`src/rtl/float_div_chunked.sv`:
```
// Multi-cycle IEEE-754 single-precision divider: restoring division, div_bits_per_cycle quotient bits per clock.
// Optional FLOAT_DIV_SATURATE_EN clamps out-of-range exponents to inf/zero instead of wrapping the field.
module float_div_chunked #(
  parameter int float_width        = 32,
  parameter int float_exp_width    = 8,
  parameter int float_mant_width   = 23,
  parameter int div_bits_per_cycle = 5
) (
  input  logic                   clk,
  input  logic                   rst,
  input  logic                   req,
  input  logic [float_width-1:0] a,
  input  logic [float_width-1:0] b,
  output logic                   ack,
  output logic [float_width-1:0] out
);
  // state | meaning
  // IDLE  | waiting for req; special cases answered directly from here
  // DIV   | resolving div_bits_per_cycle quotient bits per clock
  // NORM  | normalise quotient, pack result, pulse ack
  typedef enum logic [1:0] {IDLE, DIV, NORM} state_t;

  localparam int qw         = float_mant_width + 2;
  localparam int div_cycles = qw / div_bits_per_cycle;
  localparam int cnt_w      = $clog2(div_cycles + 1);
  localparam int mw         = float_mant_width + 1;
`ifdef FLOAT_DIV_SATURATE_EN
  localparam int ew = float_exp_width + 2;
`else
  // Without range checking only the low field bits are ever observed, so modulo arithmetic suffices.
  localparam int ew = float_exp_width;
`endif
  localparam logic [ew-1:0] bias = ew'((1 << (float_exp_width - 1)) - 1);

  state_t                 state, state_n;
  logic [qw-1:0]          rem, rem_n, q;
  logic [mw-1:0]          mb;
  logic signed [ew-1:0]   exp_w, exp_fin;
  logic                   sign;
  logic [cnt_w-1:0]       cnt;
  logic [div_bits_per_cycle-1:0] bits;
  logic [float_mant_width-1:0]   mant;
  logic [float_width-1:0]        out_norm;

  logic [float_exp_width-1:0] a_exp, b_exp;
  logic a_zero, b_zero, sign_in;

  assign a_exp   = a[float_width-2 -: float_exp_width];
  assign b_exp   = b[float_width-2 -: float_exp_width];
  assign a_zero  = (a_exp == '0);
  assign b_zero  = (b_exp == '0);
  assign sign_in = a[float_width-1] ^ b[float_width-1];

  always_ff @(posedge clk or posedge rst) begin
    if (rst) state <= IDLE;
    else     state <= state_n;
  end

  always_comb begin
    state_n = state;
    case (state)
      IDLE: if (req && !a_zero && !b_zero) state_n = DIV;
      DIV:  if (cnt == cnt_w'(div_cycles - 1)) state_n = NORM;
      NORM: state_n = IDLE;
      default: state_n = IDLE;
    endcase
  end

  always_comb begin
    rem_n = rem;
    bits  = '0;
    for (int i = 0; i < div_bits_per_cycle; i++) begin
      if (rem_n >= {1'b0, mb}) begin
        rem_n = rem_n - {1'b0, mb};
        bits[div_bits_per_cycle-1-i] = 1'b1;
      end
      rem_n = rem_n << 1;
    end
  end

  always_comb begin
    if (q[qw-1]) begin
      mant    = q[qw-2:1];
      exp_fin = exp_w;
    end else begin
      mant    = q[qw-3:0];
      exp_fin = exp_w - ew'(1);
    end
    out_norm = {sign, exp_fin[float_exp_width-1:0], mant};
`ifdef FLOAT_DIV_SATURATE_EN
    if (exp_fin >= $signed(ew'((1 << float_exp_width) - 1)))
      out_norm = {sign, {float_exp_width{1'b1}}, {float_mant_width{1'b0}}};
    else if (exp_fin <= $signed(ew'(0)))
      out_norm = {sign, {(float_width-1){1'b0}}};
`endif
  end

  always_ff @(posedge clk or posedge rst) begin
    if (rst) begin
      ack   <= 1'b0;
      out   <= '0;
      rem   <= '0;
      q     <= '0;
      mb    <= '0;
      exp_w <= '0;
      sign  <= 1'b0;
      cnt   <= '0;
    end else begin
      ack <= 1'b0;
      out <= '0;
      case (state)
        IDLE: if (req) begin
          sign <= sign_in;
          if (a_zero) begin
            ack <= 1'b1;
            out <= {sign_in, {(float_width-1){1'b0}}};
          end else if (b_zero) begin
            ack <= 1'b1;
            out <= {sign_in, {float_exp_width{1'b1}}, {float_mant_width{1'b0}}};
          end else begin
            mb    <= {1'b1, b[float_mant_width-1:0]};
            rem   <= {2'b01, a[float_mant_width-1:0]};
            q     <= '0;
            cnt   <= '0;
            exp_w <= ew'(a_exp) - ew'(b_exp) + bias;
          end
        end
        DIV: begin
          rem <= rem_n;
          q   <= {q[qw-1-div_bits_per_cycle:0], bits};
          cnt <= cnt + cnt_w'(1);
        end
        NORM: begin
          ack <= 1'b1;
          out <= out_norm;
        end
        default: ;
      endcase
    end
  end
endmodule
```
`config.mk`:
```
export PLATFORM = asap7
export DESIGN_NAME = float_div_chunked
export DESIGN_NICKNAME = d
export VERILOG_FILES = /design/src/rtl/float_div_chunked.sv
export SDC_FILE = /design/constraint.sdc
export NUM_CORES = 1
export LEC_CHECK = 0
export ABC_AREA = 1
export BUFFER_PORTS_ARGS = -buffer_cell BUFx2_ASAP7_75t_R
export CAP_MARGIN = 10
export CORE_AREA = 3 3 28 28.2
export CORNER = BC
export CTS_BUF_LIST = BUFx2_ASAP7_75t_R BUFx4_ASAP7_75t_R BUFx8_ASAP7_75t_R
export DETAILED_ROUTE_END_ITERATION = 10
export DIE_AREA = 0 0 31 31.2
export GPL_ROUTABILITY_DRIVEN = 0
export PLACE_DENSITY = 0.76
export SYNTH_ARGS = -nofsm -noshare
export SYNTH_HDL_FRONTEND = slang
export SYNTH_SLANG_ARGS = --single-unit
```
`constraint.sdc`:
```
# times in ps, capacitances in fF
create_clock -name clk -period 2230 [get_ports clk]
set_input_delay 111.5 -clock clk [delete_from_list [all_inputs] [get_ports clk]]
set_output_delay 111.5 -clock clk [all_outputs]
set_load 2 [all_outputs]
```
; ---- Word-level counts from Yosys, hierarchy flattened
; Cells that the tools add are included.
[totals]
register_bits = 121
latch_bits = 0
ramBits = 0
romBits = 0
word_cells = 81
mem_count = 0
[classes]
addsub = 9
mul = 0
div_mod_pow = 0
n_lt_le_gt_ge = 5
eq_ne = 8
shifts = 0
muxes = 35
bitwise_logic = 3
reduce_logical = 12
[ops]
columns = op, count
row1 = $mux 25, 6
row2 = $ge 25x24->1, 5
row3 = $mux 24, 5
row4 = $sub 24x24->24, 5
row5 = $pmux 25 s2, 2
row6 = $mux 32, 3
row7 = $pmux 32 s2, 1
row8 = $mux 23, 1
row9 = $logic_not 8->1, 2
row10 = $ne 2x2->1 const B, 5
row11 = $mux 3, 3
row12 = $add 8x7->8 const B, 1
row13 = $mux 1, 8
row14 = $mux 8, 1
row15 = $reduce_and 4->1, 2
row16 = $sub 8x2->8 const B, 1
row17 = $sub 8x8->8, 1
row18 = $pmux 3 s2, 1
row19 = $mux 2, 2
row20 = $pmux 2 s2, 1
row21 = $reduce_and 2->1, 2
row22 = $add 3x1->3 const B, 1
row23 = $eq 3x3->1 const B, 1
row24 = $eq 2x1->1 const B, 1
row25 = 8 further kinds, 11

; ---- Depth between registers and ports, before layout
; Gate-level depths: netlist of the first run.
[depth]
word_depth = 11
ltp_mapped = 62

; ---- Least setup slack after synthesis of the first run
; No wires, ideal clock.
[synth_timing]
path_type = register -> register
from = register mb[0]
to = register rem[6]
setup_time_ps = 15.2
t_arrival_ps = 1040.9
setup_slack_ps = 1173.9
stages_incl_launch_ff = 60
path_buffers = 6
period_less_slack_ps = 1056.1
path_cell_list = DFFASRHQNx1 BUFx6f INVx2 NAND2x1 INVx1 FAx1 NAND2x1 AOI21x1 AOI21x1 XOR2x2 INVx1 OAI21x1 AOI21x1 NOR2x1 NAND2x1 INVx1 NAND2x1 INVx1 (+24 left out) NOR2x2 BUFx12f BUFx12f NAND2x1 NAND2x1 INVx1 FAx1 INVx1 AOI21x1 OAI21x1 OAI21x1 NAND2x1 NAND2x1 AOI21x1 BUFx6f NAND2x1 OAI21x1 AOI21x1
[synth_between]
elab_chain_cells = 11
word_cells_on_any_way = 16
[synth_rtl]
columns = element, line
row1 = start: declaration, 37  ; logic [mw-1:0] mb;
row2 = start signal: assignment, 121  ; mb <= {1'b1, b[float_mant_width-1:0]};
row3 = $sub 24x24->24 / $ge 25x24->1 (equally long branches), "74, 73"
row4 = $mux 24, 73  ; if (rem_n >= {1'b0, mb}) begin
row5 = $sub 24x24->24 / $ge 25x24->1 (equally long branches), "74, 73"
row6 = $mux 24, 73
row7 = $sub 24x24->24 / $ge 25x24->1 (equally long branches), "74, 73"
row8 = $mux 24, 73
row9 = $sub 24x24->24 / $ge 25x24->1 (equally long branches), "74, 73"
row10 = $mux 24, 73
row11 = $sub 24x24->24 / $ge 25x24->1 (equally long branches), "74, 73"
row12 = $mux 24 *, 73
row13 = $pmux 25 s2 *, 111  ; case (state)
row14 = end signal: assignment, 122  ; rem <= {2'b01, a[float_mant_width-1:0]};
row15 = end signal: assignment, 129  ; rem <= rem_n;
row16 = end: declaration, 36  ; logic [qw-1:0] rem, rem_n, q;
; Mark *: on every way between the ends. The rest lies on a longest branch, timed or not.
; A chain may end at the register's enable or synchronous reset.

; ---- Worst setup path after layout of the first run
[layout_timing]
from = register mb[8]
to = register rem[3]
[layout_between]
elab_chain_cells = 11
word_cells_on_any_way = 16
[layout_rtl]
columns = element, line
row1 = $sub 24x24->24 / $ge 25x24->1 (equally long branches), "74, 73"
row2 = $mux 24, 73
row3 = $sub 24x24->24 / $ge 25x24->1 (equally long branches), "74, 73"
row4 = $mux 24, 73
row5 = $sub 24x24->24 / $ge 25x24->1 (equally long branches), "74, 73"
row6 = $mux 24, 73
row7 = $sub 24x24->24 / $ge 25x24->1 (equally long branches), "74, 73"
row8 = $mux 24, 73
row9 = $ge 25x24->1 / $sub 24x24->24 (equally long branches), "73, 74"
row10 = $mux 24 *, 73
row11 = $pmux 25 s2 *, 111
; Marked as above.

==> impl_metrics.env, run 1 <==
export IMPL_synth_cell_type_count=39
export IMPL_cts_made_buffers=17
export IMPL_synth_top_area_share_pct=14.81
export IMPL_grt_pass1_vias=24740
export IMPL_wl_m2_mm=3.200
export IMPL_fin_skew_ps=11.36
export IMPL_die_area_um2=967.2
export IMPL_critPathRequiredTime_ps=2282
export IMPL_area_growth_pct=3.902
export IMPL_setup_viol=0
export IMPL_layout_drive_gt1_share_pct=14.87
export IMPL_grt_pass1_wl_mm=14.03
export IMPL_coreArea_um2=619.7
export IMPL_clockBufferDepth=2
export IMPL_drt_pass1_iterations=4
export IMPL_post_drt_via_cell_ratio=7.883
export IMPL_reg2reg_from="mb[8]$_DFFE_PP0P_"
export IMPL_maxCapViolCount=0
export IMPL_drt_iter0_drc=424
export IMPL_worst_pin_slew_ps=230.7
export IMPL_slew_violations=0
export IMPL_path_common_cell="OAI21x1"
export IMPL_die_x_um=31
export IMPL_root_buffer="BUFx8"
export IMPL_endpoint_kind="flop"
export IMPL_drc=0
export IMPL_outcome="finished clean"
export IMPL_rsz0062_at_grt="false"
export IMPL_crit_path_top_delay_cell="NOR2x2"
export IMPL_synth_common_cells="NOR2x1, INVx1, NAND2x1"
export IMPL_min_period_ps=1670
export IMPL_portBuffers=99
export IMPL_synth_area_leader_cell="OAI21x1"
export IMPL_ys_ff_latch=121
export IMPL_crit_path_start_kind="flop"
export IMPL_synth_main_ff_cell="DFFASRHQNx1"
export IMPL_yosysMostFrequentCell="NOR2x1"
export IMPL_avgRoutedWirePerCell_um=2.656
export IMPL_start_util_pct=56.79
export IMPL_hp_class="reg -> reg"
export IMPL_die_h_um=31.20
export IMPL_syn_cell_area_um2=351.9
export IMPL_wl_mm=9.419
export IMPL_fin_tns_setup_ps=0
export IMPL_num_rows=92
export IMPL_clkTransAtPathRegs_ps=15
export IMPL_track_usage_pct=11.50
export IMPL_insertion_delay_ps=62
export IMPL_synth_seq_area_share_pct=13.03
export IMPL_synth_area_top_cells="OAI21x1, AOI21x1, DFFASRHQNx1"
export IMPL_critical_path_max_stage_delay_ps=103
export IMPL_drtAntennaViolNets=0
export IMPL_hold_viol=0
export IMPL_async_flop_share_pct=100.0
export IMPL_hpwl_mm=7.969
export IMPL_relSlewSlack_pct=27.90
export IMPL_cts_num_sinks=121
export IMPL_wl_m3_mm=4.601
export IMPL_postCtsHoldBufs=0
export IMPL_crit_fanout=38
export IMPL_htreeDepth=4
export IMPL_num_vias=27950
export IMPL_crit_arrival_ps=1723
export IMPL_grt_max_degree=77
export IMPL_startpoint="mb[8]$_DFFE_PP0P_"
export IMPL_criticalPathCategory="reg -> reg"
export IMPL_post_route_period_util_pct=74.90
export IMPL_syn_area_per_cell_um2=0.1092
export IMPL_cts_setup_buffers=0
export IMPL_grt_overflow=0
export IMPL_netlist_instances=3224
export IMPL_yosysWarningCount=1
export IMPL_max_clock_freq_mhz=598.7
export IMPL_ctsResizeCount=0
export IMPL_io_pin_count=100
export IMPL_wl_m4_mm=1.342
export IMPL_nNetsFinal=3424
export IMPL_diodes=0
export IMPL_worstHoldStart="q[23]$_DFFE_PP0P_"
export IMPL_cts_tree="built"
area by class of cell:
cell class	instances	area [um^2]
fillers	3443	254.0
tie cells	121	5.293
clock inverters	15	3.587
flip-flops and latches	121	45.87
well taps	184	5.365
repair buffers	108	8.238
inverters	495	22.00
clock buffers	17	2.974
multi-input cells	2485	272.4
critical path: cells and delay by family, from the launching register on:
family | cells | cell delay [ps]
buffers and inverters | 10 | 183
AND/OR/NAND/NOR | 26 | 855
adder cells (fa/ha/maj) | 1 | 35
AO/OA/AOI/OAI | 15 | 394
flip-flops | 1 | 88
routing by layer:
layer  up-vias  GRT usage, %  share of wire [%]
M7           -             0                  0
M5           2         2.347                2.9
M1       10530             -                  -
M4         202         4.182                 14
M3        1940         23.56                 49
M2       15280         25.64                 34
M6           0             0              0.011
logic make-up (layout without fill, tap and decap cells):
family | after synthesis | count (layout) | share of synthesized area (%)
AOI/OAI and AO/OA | 1070 | 1070 | 34.63
xor gates and xnor gates | 153 | 153 | 6.972
adders and majority gates | 18 | 18 | 0.8368
buffers and inverters | 617 | 635 | 9.574
DFF | 121 | 121 | 13.03
other | 1 | 121 | 0.01243
and+or+nand+nor | 1244 | 1244 | 34.94
path summary, 6_finish.rpt:
| path | endpoint | slack [ps] | depth (start not counted) |
|---|---|---|---|
| setup / recovery | rem[3]$_DFFE_PP0P_ | 560 | 52 |
| min in group asynchronous | q[22]$_DFFE_PP0P_ | 87 | 2 |
| setup reg to reg | rem[3]$_DFFE_PP0P_ | 560 | 52 |
| max in group asynchronous | mb[18]$_DFFE_PP0P_ | 2013 | 3 |
| hold reg to reg | q[23]$_DFFE_PP0P_ | 46 | 2 |
| hold / removal | q[23]$_DFFE_PP0P_ | 46 | 2 |
stage by stage:
| stage | area (um^2) | cells | hold slack [ps] | util (%) | worst slack [ps] |
|---|---|---|---|---|---|
| 2_1_floorplan | 357.2 | 3344 | 44.36 | - | 1174 |
| 3_3_place_gp | 358.7 | 3512 | 45.90 | 57.88 | 596.4 |
| 3_5_place_dp | 359.1 | 3514 | 45.98 | 57.95 | 600.8 |
| 4_1_cts | 365.7 | 3546 | 46.46 | 59.01 | 595.6 |
| 5_1_grt | 365.7 | 3546 | 47.54 | 59.01 | 508.5 |
| 6_report | 365.7 | 3546 | 46.46 | 59.01 | 559.8 |
state kept, by name, indices dropped and copies added, names as in the netlist:
| register | count |
|---|---|
| rem | 25 |
| out | 32 |
| ack | 1 |
| q | 25 |
| sign | 1 |
| exp_w | 8 |
| cnt | 3 |
| state | 2 |
| mb | 24 |
placed cells by master (no fill, tap or decap), types with 4 or more instances in the layout:
master and n:
AND2x2 41, AND3x1 26, AND4x1 5, AO21x1 77
AO32x1 38, AOI211x1 4, AOI21x1 424, BUFx2 99
BUFx3 7, BUFx8 17, CKINVDCx6p67 4, DFFASRHQNx1 121
FAx1 8, INVx1 478, INVx2 11, INVx3 6
INVx5 5, MAJx2 10, NAND2x1 474, NAND2x2 30
NAND3x1 81, NOR2x1 494, NOR2x2 28, NOR3x1 53
OA21x2 74, OAI21x1 447, TIEHIx1 121, XNOR2x2 29
XOR2x2 124
Power of run 1 is not shown: default switching activity piles up to over one toggle a cycle in this logic, so the estimate is an artifact.
==> inputs of run 2 (changes only) <==
clock period = 1610 ps   (was 2230 ps; I/O delays follow)
==> run 2 against run 1 <==
Against the previous run: fmax grew 14%; non-clock buffer count grew 31; register-to-register slack worse by 420 ps; core utilization grew 0.20 points; sequential cell count did not move; largest cell class unchanged; clock skew is 5.0 ps lower; critical path depth up 1; count of clock-buffer cells in the layout is 1 higher; sequential share of layout area is essentially flat; final area is 0.35% higher; worst setup slack lost 420 ps.
==> impl_metrics.env, run 2 (synthesized netlist as in run 1, its figures left out) <==
export IMPL_slew_violations=0
export IMPL_crit_fanout=29
export IMPL_biggestRegsByFlops="out (32), q (25), rem (25)"
export IMPL_endpoint_kind="flop"
export IMPL_diodes=0
export IMPL_start_util_pct=56.79
export IMPL_die_x_um=31
export IMPL_portBuffers=99
export IMPL_critPathRequiredTime_ps=1645
export IMPL_criticalPathCategory="reg -> reg"
export IMPL_die_area_um2=967.2
export IMPL_layout_drive_gt1_share_pct=15.65
export IMPL_holdWs_ps=38.55
export IMPL_grt_overflow=0
export IMPL_grt_pass1_vias=24850
export IMPL_num_rows=92
export IMPL_dp_cells=3545
export IMPL_grt_max_degree=70
export IMPL_post_drt_via_cell_ratio=7.866
export IMPL_coreArea_um2=619.7
export IMPL_fin_skew_ps=6.387
export IMPL_setup_viol=0
export IMPL_cts_tree="built"
export IMPL_fin_tns_setup_ps=0
export IMPL_avgRoutedWirePerCell_um=2.630
export IMPL_outcome="finished clean"
export IMPL_post_route_period_util_pct=91.31
export IMPL_cts_num_sinks=121
export IMPL_relSlewSlack_pct=37.12
export IMPL_clockBufferDepth=2
export IMPL_io_pin_count=100
export IMPL_wl_mm=9.408
export IMPL_hold_viol=0
export IMPL_track_usage_pct=11.44
export IMPL_insertion_delay_ps=54
export IMPL_crit_path_top_delay_cell="DFFASRHQNx1"
export IMPL_die_h_um=31.20
export IMPL_wl_m2_mm=2.992
export IMPL_rsz0062_at_grt="false"
export IMPL_drtAntennaViolNets=0
export IMPL_hpwl_mm=8.029
export IMPL_ctsResizeCount=0
export IMPL_cts_made_buffers=17
export IMPL_top_register="out"
export IMPL_num_fill_cells=3538
export IMPL_final_common_cell="NOR2x1"
export IMPL_htreeDepth=4
export IMPL_path_common_cell="NAND2x1"
export IMPL_maxCapViolCount=0
export IMPL_area_growth_pct=4.263
export IMPL_crit_path_start_kind="flop"
export IMPL_drt_iter0_drc=522
export IMPL_hp_class="in -> reg"
export IMPL_nNetsFinal=3455
export IMPL_crit_buf_inv=8
export IMPL_postCtsHoldBufs=0
export IMPL_num_vias=28140
export IMPL_wl_m4_mm=1.449
export IMPL_final_core_util_pct=59.21
export IMPL_crit_arrival_ps=1505
export IMPL_drc=0
export IMPL_max_clock_freq_mhz=680.2
export IMPL_path_delay_family="simple AND/OR/NAND/NOR gates"
export IMPL_min_period_ps=1470
export IMPL_final_cell_mix="NOR2x1, INVx1, NAND2x1"
export IMPL_wl_m3_mm=4.616
export IMPL_largest_reg_flops=32
export IMPL_root_buffer="BUFx8"
export IMPL_worst_pin_slew_ps=201.2
export IMPL_finalNonFillerCells=3577
export IMPL_drt_pass1_iterations=4
export IMPL_clkTransAtPathRegs_ps=14
export IMPL_cts_setup_buffers=0
export IMPL_critical_path_max_stage_delay_ps=78
export IMPL_grt_pass1_wl_mm=13.95
## run 2: worst register-to-register path, delay by kind of cell, from the launching register on
kind            cells  stage delay [ps]
fa+ha+maj           1               35
xor+xnor            1               37
compound gates     15              327
buf+inv             8              255
simple gates       28              722
flops               1               78
## run 2: final timing paths
| kind | start | slack [ps] | end | cells past startpoint |
|---|---|---|---|---|
| worst min-delay path | b[17] | 39 | mb[17]$_DFFE_PP0P_ | 2 |
| min in group asynchronous | rst | 52 | out[23]$_DFF_PP0_ | 2 |
| worst max-delay path | mb[1]$_DFFE_PP0P_ | 140 | rem[1]$_DFFE_PP0P_ | 53 |
| max in group asynchronous | rst | 1418 | mb[17]$_DFFE_PP0P_ | 3 |
| worst max register to register | mb[1]$_DFFE_PP0P_ | 140 | rem[1]$_DFFE_PP0P_ | 53 |
| worst min register to register | q[23]$_DFFE_PP0P_ | 46 | q[23]$_DFFE_PP0P_ | 2 |
## run 2: metrics by stage
step | setup slack [ps] | cell area, um^2
2_1_floorplan | 553.9 | 357.2
3_3_place_gp | 193.4 | 361.7
3_5_place_dp | 179.4 | 361.7
4_1_cts | 174.6 | 366.9
5_1_grt | 96.37 | 366.9
6_report | 139.9 | 366.9
## run 2: layout make-up
cell class / instances / area (um^2) / area share (%)
clock buffers: 18 / 3.047 / 0.8304
clock inverters: 14 / 2.245 / 0.6119
inverters: 495 / 22.00 / 5.996
multi-input cells: 2485 / 272.4 / 74.22
flip-flops and latches: 121 / 45.87 / 12.50
well taps: 184 / 5.365 / 1.462
tie cells: 121 / 5.293 / 1.442
repair buffers: 139 / 10.77 / 2.936
## run 2: per-layer routing
metal,part of all wire (%),global-route usage [%],up-vias
M3,49,23.59,2000
M4,15,4.454,217
M5,3.7,2.808,6
M1,-,-,10590
M6,0.032,0,0
M2,32,24.65,15320
M7,0,0,-
Power of run 2 is left out for the same reason.
